File: config.mk
export PLATFORM = asap7
export DESIGN_NAME = io_input_conditioner
export DESIGN_NICKNAME = d
export VERILOG_FILES = /design/src/rtl/io_input_conditioner.sv
export SDC_FILE = /design/constraint.sdc
export NUM_CORES = 1
export LEC_CHECK = 0
export BUFFER_PORTS_ARGS = -buffer_cell BUFx4_ASAP7_75t_R
export CORE_ASPECT_RATIO = 0.6
export CORE_UTILIZATION = 67
export CORNER = TC
export DETAILED_ROUTE_END_ITERATION = 10
export GPL_ROUTABILITY_DRIVEN = 0
export PLACE_DENSITY_LB_ADDON = 0.12
export SLEW_MARGIN = 20
export SYNTH_ARGS = -nofsm -noshare
export SYNTH_HDL_FRONTEND = slang
export SYNTH_SLANG_ARGS = --single-unit
File: constraint.sdc
# times in ps, capacitances in fF
create_clock -name clock -period 651 [get_ports clock]
set_input_delay 97.65 -clock clock [delete_from_list [all_inputs] [get_ports clock]]
set_output_delay 97.65 -clock clock [all_outputs]
set_load 1 [all_outputs]
File: src/rtl/io_input_conditioner.sv
// rtl/io_input_conditioner.sv - synchronize and debounce switch/button pins onto io_input_bus
module io_input_conditioner #(
    parameter int SWITCH_WIDTH      = 10,
    parameter int BUTTON_WIDTH      = 4,
    parameter int DEBOUNCE_CYCLES   = 500000,
    parameter int BUTTON_ACTIVE_LOW = 1
) (
    input  logic                                 clock,
    input  logic                                 reset,
    input  logic [SWITCH_WIDTH-1:0]              switches_raw,
    input  logic [BUTTON_WIDTH-1:0]              buttons_raw,
    output logic [SWITCH_WIDTH+BUTTON_WIDTH-1:0] io_input_bus,
    output logic [BUTTON_WIDTH-1:0]              button_pressed
);

    localparam int N  = SWITCH_WIDTH + BUTTON_WIDTH;
    localparam int CW = $clog2(DEBOUNCE_CYCLES + 1);
    localparam logic [CW-1:0] LAST = CW'(DEBOUNCE_CYCLES - 1);

    logic [BUTTON_WIDTH-1:0] buttons_in;
    logic [N-1:0]            in_bits;
    logic [N-1:0]            sync1;
    logic [N-1:0]            sync2;
    logic [N-1:0]            stable;
    logic [N-1:0]            accept;
    logic [CW-1:0]           count [N];
    logic [BUTTON_WIDTH-1:0] pressed;

    // Inversion happens ahead of the synchronizer so every later stage is active-high.
    assign buttons_in = (BUTTON_ACTIVE_LOW != 0) ? ~buttons_raw : buttons_raw;
    assign in_bits    = {buttons_in, switches_raw};

    always_comb begin
        accept = '0;
        for (int i = 0; i < N; i++) begin
            accept[i] = (sync2[i] != stable[i]) && (count[i] == LAST);
        end
    end

    always_ff @(posedge clock or negedge reset) begin
        if (!reset) begin
            sync1   <= '0;
            sync2   <= '0;
            stable  <= '0;
            pressed <= '0;
            for (int i = 0; i < N; i++) begin
                count[i] <= '0;
            end
        end else begin
            sync1 <= in_bits;
            sync2 <= sync1;
            for (int i = 0; i < N; i++) begin
                if (sync2[i] == stable[i]) begin
                    count[i] <= '0;
                end else if (accept[i]) begin
                    stable[i] <= sync2[i];
                    count[i]  <= '0;
                end else begin
                    count[i] <= count[i] + CW'(1);
                end
            end
            // Pulse only on an accepted rising transition of a button channel.
            pressed <= accept[N-1:SWITCH_WIDTH] & sync2[N-1:SWITCH_WIDTH];
        end
    end

    assign io_input_bus   = stable;
    assign button_pressed = pressed;

endmodule

Yosys cells after proc, flatten, opt, wreduce, memory -nomap -nowiden:

Index checks and enable logic that the tools add are counted.

* input bits: 16
* logic and storage cells: 159
* output and inout port bits: 18
* flip-flop bits (word level): 312

* eq/ne operators: 42
* $add $sub $neg: 14
* muxes and demuxes: 28
* bitwise logic cells: 16
* reduce and logical (&&, ||, !) cells: 28

Operators by type and width (count)
* 2-to-1 mux 19 bit: 28
* adder 19 x 1 -> 19 bit, second input constant: 14
* == test 19 bit, second input constant: 14
* AND reduction 2 bit: 14
* == test 1 bit: 14
* logical AND 1 bit: 14
* inequality test 1 bit: 14
* inverter 1 bit: 14
* bitwise AND 4 bit: 1
* inverter 4 bit: 1

Longest topological paths before layout:

Gate-level depths: netlist of the first run.

* word-level depth: 4
* mapped depth: 7
* depth with buffers taken out: 5

Worst setup path before layout of the first run:

OpenSTA, ideal clock, no wires.

* path kind: register -> register
* from: register count[114] (netlist bit)
* to: register count[130] (netlist bit)
* clock period less this slack: 332.0 ps
* data arrival time: 313.5 ps
* slack: 319.0 ps
* setup time: 18.5 ps
* buffers on the path: 1
* cell stages (with the launch flop): 7
* cell sequence: DFFASRHQNx1 OR5x1 OR5x1 BUFx3 OR4x1 XOR2x2 AND2x4

* word-level cells in the longest chain between the ends: 4

RTL lines
* start: declaration: RTL line 26 `logic [CW-1:0] count [N];`
* start signal: indexed assignment: RTL line 59 `count[i] <= count[i] + CW'(1);`
* branches (longest 2 deep; another with adder 19 x 1 -> 19 bit)
* 2-to-1 mux 19 bit *: RTL line 55 `end else if (accept[i]) begin`
* 2-to-1 mux 19 bit *: RTL line 53 `if (sync2[i] == stable[i]) begin`

Mark *: on every way between the ends.
A chain may end at the register's enable or synchronous reset.

Final worst setup path of the first run:

* from: register count[19] (netlist bit)
* to: register count[34] (netlist bit)

Same word-level chain as after synthesis.

==> impl_metrics.json, run 1 <==
{
  "synth_comb_area_leader": "simple AND/OR/NAND/NOR gates",
  "dpl.hpwl_um": 2270,
  "synthArstFlopShare": 1.00,
  "finClkSkew_ps": 11.2,
  "grt-ovfl-total": 0,
  "rsz0062_at_grt": "false",
  "fin_util": 0.754,
  "worst_hold_slack_ps": 16.4,
  "cpPeakStageDelay_ps": 80,
  "drc": 0,
  "worst_path_max_delay_cell": "DFFASRHQNx1",
  "ir_drop_mv": 2.16,
  "cts.sinks": 312,
  "postRouteAntennaNets": 0,
  "hp-class": "in2reg",
  "max_slew_margin": 0.262,
  "fp.dieW_um": 25.1,
  "finalCritPeriodShare": 0.561,
  "start_kind": "register",
  "drt-pass1-iter-count": 3,
  "synth-compound-area-share": 0.0385,
  "crit_top_cell": "OR4x1",
  "post_cts_resized": 0,
  "clock_path_buffers": 3,
  "synth_simple_gate_area_frac": 0.327,
  "vias": 13400,
  "fmax_mhz": 2740,
  "yosysSeqAreaShare": 0.551,
  "ioPinCount": 34,
  "cp.arrival_ps": 431,
  "die_area_um2": 398,
  "clk_pin_slew_worst_paths_ps": 19,
  "synth_ff_type": "DFFASRHQNx1",
  "cp_max_fo": 8,
  "synth_warnings": 1,
  "h-tree-depth": 1,
  "setup_viol": 0,
  "critical_path.startpoint": "count[19]$_DFF_PN0_",
  "finalHoldViolCount": 0,
  "routed_wl_um": 3200,
  "hp-start": "switches_raw[9]",
  "endpoint": "count[34]$_DFF_PN0_",
  "area_growth_pct": 11.5,
  "yosys.area_share.adder": 0,
  "r2r_slack_ps": 286,
  "grt_max_degree": 151,
  "cts_hold_buf": 0,
  "num_rows": 51,
  "cts_tree": "done",
  "path_buf_inv": 0,
  "p_per_area_mw_per_mm2": 3260,
  "critPathTopFamily": "simple AND/OR/NAND/NOR gates",
  "avgSynthCellArea_um2": 0.159,
  "reg2reg_to": "count[34]$_DFF_PN0_",
  "synth_xor_area_frac": 0.0515,
  "total_power_uw": 781,
  "drive_above_1_share": 0.171,
  "cts-root-buf": "BUFx8",
  "synth_seq_cells": 312,
  "status": "finished clean",
  "clk_latency_ps": 89,
  "worst-path-stages": 5,
  "syn_inst": 1354,
  "start_util": 0.676,
  "numCtsBuffers": 16,
  "tightest_slew_ps": 236,
  "finalMaxSlewViolations": 0,
  "post_drt_wl_per_cell_um": 1.78,
  "drtIter0Drc": 445,
  "synth_area_um2": 215,
  "die_y_um": 15.9,
  "r2r_cells": 5,
  "avgViaCountPerCell": 7.44,
  "maxCapViolCount": 0,
  "insertedDiodeCount": 0,
  "r2r_start": "count[19]$_DFF_PN0_",
  "io_buffer_count": 33,
  "path_cells": "OR4x1 -> OR4x1 -> OR5x1 -> XOR2x2 -> AND2x2",
  "cts_setup_buffers": 0,
  "worstPathRequired_ps": 716,
  "layout.nets": 1704,
  "track_usage": 0.0990,
  "min_period_ps": 365,
  "grt_first_pass_wirelength_um": 5460,
  "yosys.cell_types.count": 26,
  "worstSetupPathType": "reg2reg",
  "end_kind": "register",
  "power_leakage_uw": 0.159,
  "core_area_um2": 318,
  "grt_pass1_vias": 11800,
  "setup_tns_ps": 0
}
-- synth_stat cells, types with 23 or more instances --
cell type | count | area [um^2]
AND2x2 | 68 | 5.95
AND3x1 | 191 | 16.7
AND4x1 | 30 | 3.06
BUFx2 | 23 | 1.68
DFFASRHQNx1 | 312 | 118
INVx1 | 100 | 4.37
NAND2x1 | 165 | 14.4
NOR2x1 | 27 | 2.36
OAI21x1 | 48 | 5.60
OR2x2 | 67 | 5.86
OR3x1 | 110 | 9.62
OR4x1 | 61 | 6.23
OR5x1 | 23 | 2.68
XOR2x2 | 59 | 9.46
-- stage by stage --
| step | cell area, um^2 | setup WS, ps | instances |
|---|---|---|---|
| after CTS | 239 | 290 | 1797 |
| after global placement | 233 | 300 | 1771 |
| after global routing | 239 | 280 | 1798 |
| final | 239 | 286 | 1798 |
| after detailed placement | 233 | 298 | 1771 |
| after floorplan | 228 | 319 | 1665 |
-- area by class of cell --
type,instances,area (um^2)
Fill cell,1537,78.1
Inverter,100,4.37
Multi-Input combinational cell,910,89.6
Clock buffer,22,5.90
Tap cell,102,2.97
Tie cell,312,13.6
Sequential cell,312,118
Timing Repair Buffer,36,4.23
Clock inverter,4,0.335
-- power by group --
part           switching [uW]  internal [uW]
clock                     184            194
sequential               10.5            337
combinational            37.5           17.9
total                     232            549
-- registers in the layout (all words and copies together), names as in the netlist --
| name | flops |
|---|---|
| count | 266 |
| io_input_bus | 14 |
| sync1 | 14 |
| sync2 | 14 |
| button_pressed | 4 |
-- layer usage --
| metal | global-route usage | wire length, um | vias up |
|---|---|---|---|
| M1 | - | - | 4981 |
| M2 | 0.270 | 1290 | 7532 |
| M3 | 0.189 | 1530 | 827 |
| M4 | 0.0197 | 331 | 45 |
| M5 | 0.0111 | 48 | 0 |
| M6 | 0 | 0 | 0 |
| M7 | 0 | 0 | - |
-- worst min path at each step --
stage | end | slack, ps | depth (start not counted)
6_report | sync1[9]$_DFF_PN0_ | 16 | 1
4_1_cts | sync1[9]$_DFF_PN0_ | 15 | 1
5_1_grt | sync1[9]$_DFF_PN0_ | 12 | 1
3_3_place_gp | sync2[12]$_DFF_PN0_ | 47 | 1
2_1_floorplan | sync2[0]$_DFF_PN0_ | 47 | 1
3_5_place_dp | sync2[2]$_DFF_PN0_ | 47 | 1
-- placed cells by master, fill, tap and decap left out, types with 2 or more instances in the layout --
master,netlist,final
OR4x1,61,61
OAI21x1,48,48
BUFx8,0,4
AOI21x1,2,2
AND4x1,30,30
OA211x2,7,7
INVx3,0,2
OR2x2,67,67
NOR2x1,27,27
OR5x1,23,23
AND3x1,191,191
XOR2x2,59,59
INVx1,100,100
BUFx10,0,5
BUFx4,0,32
NAND2x1,165,165
DFFASRHQNx1,312,312
BUFx16f,0,14
OR3x1,110,110
TIEHIx1,1,312
OA21x2,15,15
AND2x2,68,68
NOR3x1,5,5
XNOR2x2,10,10
NAND3x1,3,3
AND5x1,16,16
-- cells by family after synthesis --
family,after synthesis
and+or+nand+nor,768
buffers and inverters,131
other,1
xor gates and xnor gates,69
AOI/OAI and AO/OA,73
DFF,312
Note: power is estimated with default switching activity, not from simulation.
==> inputs of run 2 (changes only) <==
--- a/config.mk
+++ b/config.mk
@@ -7,7 +7,7 @@
 export LEC_CHECK = 0
 export BUFFER_PORTS_ARGS = -buffer_cell BUFx4_ASAP7_75t_R
 export CORE_ASPECT_RATIO = 0.6
-export CORE_UTILIZATION = 67
+export CORE_UTILIZATION = 57
 export CORNER = TC
 export DETAILED_ROUTE_END_ITERATION = 10
 export GPL_ROUTABILITY_DRIVEN = 0
==> constraint.sdc (replaced) <==
# times in ps, capacitances in fF
create_clock -name clock -period 330 [get_ports clock]
set_input_delay 49.5 -clock clock [delete_from_list [all_inputs] [get_ports clock]]
set_output_delay 49.5 -clock clock [all_outputs]
set_load 1 [all_outputs]
==> run 2 against run 1 <==
Combinational power grew to 2.6 times the previous value. Fmax grew 15%. Wire length grew 5.8%. Clock skew shrank 2.4 ps. Clock power grew 110%. Power grew 110%. Utilization shrank 7.9 points. Sequential cell count is the same. First-iteration DRC count shrank 5.8%. Die area grew 16%. Highest routed layer unchanged.
==> impl_metrics.json, run 2 (same netlist as run 1, synthesis figures left out) <==
{
  "status": "finished clean",
  "post_drt_wl_per_cell_um": 1.76,
  "hp-class": "in2reg",
  "top_register": "count",
  "dpl.hpwl_um": 2390,
  "worstPathRequired_ps": 400,
  "avgViaCountPerCell": 7.11,
  "dp.cells": 1855,
  "path_cells": "OR5x1 -> OR5x1 -> OR4x1 -> XOR2x2 -> AND2x2",
  "hold-path-cell-count": 3,
  "start_kind": "register",
  "postRouteAntennaNets": 0,
  "hp-start": "switches_raw[2]",
  "cp.arrival_ps": 386,
  "core_area_um2": 371,
  "maxCapViolCount": 0,
  "finalCritPeriodShare": 0.960,
  "ioPinCount": 34,
  "fmax_mhz": 3160,
  "start_util": 0.578,
  "cp_max_fo": 7,
  "p_comb_frac": 0.089,
  "drt-pass1-iter-count": 4,
  "layout_common_cells": "312 x DFFASRHQNx1, 312 x TIEHIx1, 191 x AND3x1",
  "worstSetupPathType": "reg2reg",
  "power.internal_uw": 1130,
  "finalHoldViolCount": 0,
  "vias": 13700,
  "r2r_cells": 5,
  "cts_tree": "done",
  "area_growth_pct": 16.7,
  "p_per_area_mw_per_mm2": 6460,
  "setup_tns_ps": 0,
  "r2r_start": "count[230]$_DFF_PN0_",
  "layout.nets": 1825,
  "largest_reg_flops": 266,
  "drc": 0,
  "grt_first_pass_wirelength_um": 5690,
  "tightest_slew_ps": 133,
  "die_area_um2": 461,
  "stdcell_count": 1930,
  "cpPeakStageDelay_ps": 69,
  "die_y_um": 17.0,
  "cts.sinks": 312,
  "clk_latency_ps": 89,
  "clock_path_buffers": 3,
  "routed_wl_um": 3390,
  "drive_above_1_share": 0.227,
  "r2r_slack_ps": 13,
  "finClkSkew_ps": 8.84,
  "grt_max_degree": 69,
  "min_period_ps": 317,
  "fp.dieW_um": 27.1,
  "io_buffer_count": 33,
  "numCtsBuffers": 17,
  "clk_pin_slew_worst_paths_ps": 18,
  "grt_pass1_vias": 12300,
  "pwr-share-clk": 0.492,
  "max_slew_margin": 0.585,
  "hold_end": "sync1[2]$_DFF_PN0_",
  "num_rows": 55,
  "p_seq_frac": 0.419,
  "setup_viol": 0,
  "reg2reg_to": "count[242]$_DFF_PN0_",
  "grt-ovfl-total": 0,
  "cts-root-buf": "BUFx8",
  "rsz0062_at_grt": "false",
  "finalMaxSlewViolations": 0,
  "insertedDiodeCount": 0,
  "h-tree-depth": 1,
  "crit_top_cell": "OR5x1",
  "end_kind": "register",
  "ir_drop_mv": 3.69,
  "power_leakage_uw": 0.176,
  "worst_path_max_delay_cell": "OR5x1",
  "p_sw_uw": 485,
  "swShare": 0.299,
  "drtIter0Drc": 419,
  "track_usage": 0.0897
}
==> run 2: cell types whose count changed in the layout (fill, tap and decap cells not counted) <==
cell | previous run | this run
BUFx8 | 4 | 9
BUFx2 | 1 | 44
INVx3 | 2 | 1
CKINVDCx10 | 0 | 1
BUFx10 | 5 | 2
BUFx3 | 0 | 75
INVx8 | 0 | 1
BUFx6f | 1 | 3
BUFx16f | 14 | 16
BUFx24 | 1 | 0
==> run 2: worst max path at each step <==
stage                              start                    to  cells after the start
floorplan            count[19]$_DFF_PN0_   count[34]$_DFF_PN0_                      6
global placement    count[230]$_DFF_PN0_  count[242]$_DFF_PN0_                      5
detailed placement  count[230]$_DFF_PN0_  count[242]$_DFF_PN0_                      5
CTS                 count[230]$_DFF_PN0_  count[242]$_DFF_PN0_                      5
global route        count[230]$_DFF_PN0_  count[242]$_DFF_PN0_                      5
finish              count[230]$_DFF_PN0_  count[242]$_DFF_PN0_                      5
==> run 2: stage by stage <==
step | worst slack (ps) | util | hold slack (ps) | total power (uW) | area [um^2]
after floorplan | 0.124 | - | 28.3 | 778 | 228
after global placement | 22.0 | 0.645 | 46.7 | 826 | 240
after detailed placement | 16.4 | 0.645 | 47.5 | 827 | 240
after CTS | 13.0 | 0.671 | 0.0216 | 1630 | 249
after global routing | 2.64 | 0.675 | 1.11 | 1670 | 250
final | 13.2 | 0.675 | 5.01 | 1620 | 250
==> run 2: timing repair <==
| action | in CTS | in global routing |
|---|---|---|
| resized for setup | 0 | 0 |
| hold endpoints to repair | 62 | 10 |
| hold buffers | 34 | 9 |
| setup buffers | 0 | 0 |
==> run 2: cell type report <==
type                    count  area (um^2)
repair buffers            156         14.2
tie cells                 312         13.6
inverters                 100         4.37
flip-flops and latches    312          118
clock inverters             5        0.758
fillers                  1917          121
clock buffers              25         6.37
well taps                 110         3.21
multi-input cells         910         89.6
==> run 2: power by group through the flow <==
stage	clock (uW)	sequential (uW)	combinational (uW)
2_1_floorplan	0	702	76.2
3_3_place_gp	0	695	131
3_5_place_dp	0	696	132
4_1_cts	808	679	139
5_1_grt	840	678	153
6_report	797	678	144
==> run 2: worst max-delay path: cells and delay by family, from the launching register on <==
kind / cells / cell delay (ps)
xor gates and xnor gates: 1 / 36
DFF: 1 / 69
and+or+nand+nor: 4 / 195
==> run 2: per-layer routing <==
metal	wire length (um)	vias up	GRT usage
M7	0	-	0
M6	0	0	0
M5	64	0	0.0123
M4	305	57	0.0170
M3	1540	722	0.166
M2	1480	7718	0.249
M1	-	5226	-
==> inputs of run 3 (changes only) <==
--- a/config.mk
+++ b/config.mk
@@ -5,13 +5,15 @@
 export SDC_FILE = /design/constraint.sdc
 export NUM_CORES = 1
 export LEC_CHECK = 0
+export ABC_AREA = 1
 export BUFFER_PORTS_ARGS = -buffer_cell BUFx4_ASAP7_75t_R
 export CORE_ASPECT_RATIO = 0.6
-export CORE_UTILIZATION = 57
+export CORE_UTILIZATION = 63
 export CORNER = TC
 export DETAILED_ROUTE_END_ITERATION = 10
 export GPL_ROUTABILITY_DRIVEN = 0
 export PLACE_DENSITY_LB_ADDON = 0.12
+export RECOVER_POWER = 100
 export SLEW_MARGIN = 20
 export SYNTH_ARGS = -nofsm -noshare
 export SYNTH_HDL_FRONTEND = slang
==> constraint.sdc (replaced) <==
# times in ps, capacitances in fF
create_clock -name clock -period 360 [get_ports clock]
set_input_delay 54 -clock clock [delete_from_list [all_inputs] [get_ports clock]]
set_output_delay 54 -clock clock [all_outputs]
set_load 1 [all_outputs]
==> run 3 against run 2 <==
The flow now finishes with violations (max-slew violations). Global-route usage is 1.1 points higher. Via count is 18% higher. Sequential share of layout area is 5.3 points lower. Clock skew is 1.0 ps higher.
==> impl_metrics.json, run 3 <==
{
  "drive_above_1_share": 0.128,
  "p_comb_frac": 0.077,
  "setup_tns_ps": 0,
  "dpl.hpwl_um": 3030,
  "setup_viol": 0,
  "fp.dieW_um": 28.0,
  "postRouteAntennaNets": 0,
  "hold_end": "sync1[10]$_DFF_PN0_",
  "cts-root-buf": "BUFx8",
  "finClkSkew_ps": 9.87,
  "drtIter0Drc": 432,
  "ioPinCount": 34,
  "die_area_um2": 491,
  "die_y_um": 17.6,
  "p_sw_uw": 442,
  "hold-path-cell-count": 4,
  "r2r_slack_ps": 52,
  "h-tree-depth": 1,
  "r2r_start": "count[38]$_DFF_PN0_",
  "synth_common_cells": "312 x DFFASRHQNx1, 264 x INVx1, 241 x NOR2x1",
  "syn_inst": 1793,
  "swShare": 0.306,
  "synth.most_common_cell": "DFFASRHQNx1",
  "synth_area_um2": 255,
  "avgSynthCellArea_um2": 0.142,
  "min_period_ps": 308,
  "netlist.top_cell.by_area": "DFFASRHQNx1",
  "power.internal_uw": 1000,
  "grt_pass1_vias": 14500,
  "synth_ff_type": "DFFASRHQNx1",
  "multiInputGateArea_um2": 121,
  "grt_first_pass_wirelength_um": 6850,
  "synthTopCellsByArea": "DFFASRHQNx1 46%, NOR2x1 8.3%, NAND2x1 6.6%",
  "insertedDiodeCount": 0,
  "layout_common_cells": "312 x DFFASRHQNx1, 312 x TIEHIx1, 272 x INVx1",
  "cp.arrival_ps": 370,
  "reg2reg_to": "count[54]$_DFF_PN0_",
  "io_buffer_count": 33,
  "drc": 0,
  "fmax_mhz": 3240,
  "post_drt_wl_per_cell_um": 1.73,
  "finalMaxSlewViolations": 81,
  "clk_latency_ps": 88,
  "worstPathRequired_ps": 421,
  "max_slew_margin": -0.410,
  "status": "finished with violations",
  "violations": "max-slew violations",
  "cts_setup_buffers": 0,
  "start_kind": "register",
  "synth_top_area_frac": 0.464,
  "track_usage": 0.101,
  "maxCapViolCount": 0,
  "routed_wl_um": 4040,
  "tightest_slew_ps": 451,
  "yosys.cell_types.count": 28,
  "area_growth_pct": 10.9,
  "synth_seq_cells": 312,
  "rsz0062_at_grt": "false",
  "cts.sinks": 312,
  "vias": 16300,
  "clk_pin_slew_worst_paths_ps": 19,
  "pwr-share-clk": 0.491,
  "layout.nets": 2200,
  "drt-pass1-iter-count": 4,
  "r2r_cells": 7,
  "clock_path_buffers": 3,
  "end_kind": "register",
  "cp_max_fo": 8,
  "fin_util": 0.708,
  "finalHoldViolCount": 0,
  "seqCellArea_um2": 118,
  "top_register": "count",
  "grt_max_degree": 81,
  "num_rows": 57,
  "start_util": 0.638,
  "power_leakage_uw": 0.181,
  "avgViaCountPerCell": 6.95,
  "grt-ovfl-total": 0,
  "core_area_um2": 399,
  "yosysSeqAreaShare": 0.464,
  "numCtsBuffers": 17,
  "worstSetupPathType": "reg2reg",
  "p_seq_frac": 0.432,
  "ir_drop_mv": 4.13,
  "cts_tree": "done",
  "largest_reg_flops": 266,
  "finalCritPeriodShare": 0.856,
  "fillers": 2060,
  "synthArstFlopShare": 1.00,
  "hp-class": "in2reg",
  "synth_warnings": 1,
  "hp-start": "buttons_raw[0]",
  "p_per_area_mw_per_mm2": 5110,
  "worst_hold_slack_ps": 7.12
}
## run 3: changes by cell type after synthesis, sizes merged, moves of 37 or more
cell | before | now
OR4 | 61 | 5
INV | 100 | 278
OR2 | 67 | 9
NAND3 | 3 | 60
OR3 | 110 | 27
NOR3 | 5 | 42
NAND2 | 165 | 214
AO21 | 1 | 84
AOI21 | 2 | 74
NOR2 | 27 | 274
## run 3: power by group through the flow
stage	registers, uW	logic, uW	clock network [uW]
floorplan	639	74.8	0
global placement	640	106	0
detailed placement	641	107	0
CTS	626	113	719
global route	624	119	748
finish	624	111	709
## run 3: stage by stage
| step | cell area (um^2) | total power, uW | setup slack [ps] | cells |
|---|---|---|---|---|
| detailed placement | 276 | 748 | 90.3 | 2277 |
| global route | 282 | 1490 | 41.9 | 2337 |
| floorplan | 268 | 714 | 105 | 2104 |
| CTS | 285 | 1460 | 89.5 | 2337 |
| finish | 282 | 1440 | 51.7 | 2337 |
| global placement | 276 | 746 | 94.3 | 2277 |
## run 3: repair_timing
action	CTS	global route
hold buffers	31	0
resized for setup	0	0
hold endpoints to repair	64	0
## run 3: how the worst max path moves through the flow
| stage | startpoint | end | cells past startpoint |
|---|---|---|---|
| finish | count[38]$_DFF_PN0_ | count[54]$_DFF_PN0_ | 7 |
| global route | reset | count[143]$_DFF_PN0_ | 4 |
| CTS | io_input_bus[1]$_DFFE_PN0P_ | io_input_bus[1] | 2 |
| detailed placement | count[231]$_DFF_PN0_ | count[241]$_DFF_PN0_ | 7 |
| global placement | count[211]$_DFF_PN0_ | count[222]$_DFF_PN0_ | 7 |
| floorplan | count[231]$_DFF_PN0_ | count[241]$_DFF_PN0_ | 7 |
## run 3: critical path, cell delays in order, from the launching register on
cell	delay (ps)
DFFASRHQNx1	78
NOR2x2	25
NAND2x2	22
NOR2x1	36
NAND2x1	57
INVx2	22
AO21x1	28
AOI21x1	12
## run 3: area by class of cell
class                           count  share of cell area
Timing Repair Buffer               70              0.0214
Tie cell                          312              0.0483
Clock inverter                      5             0.00145
Sequential cell                   312               0.419
Inverter                          278              0.0435
Multi-Input combinational cell   1193               0.430
Clock buffer                       24              0.0219
Tap cell                          143              0.0148
## run 3: cells by family after synthesis
group           Yosys count  synth area share
other cells               1          0.000172
flops                   312             0.464
simple gates            906             0.357
xor+xnor                 38            0.0240
compound gates          249             0.103
buf+inv                 287            0.0513
## run 3: metal layers
metal	vias up	routed length, um	GRT usage	share of wire
M7	-	0	0	0
M6	0	0	0	0
M5	0	61	0.0109	0.015
M4	61	393	0.0168	0.097
M3	857	1810	0.186	0.45
M2	9135	1780	0.287	0.44
M1	6198	-	-	-
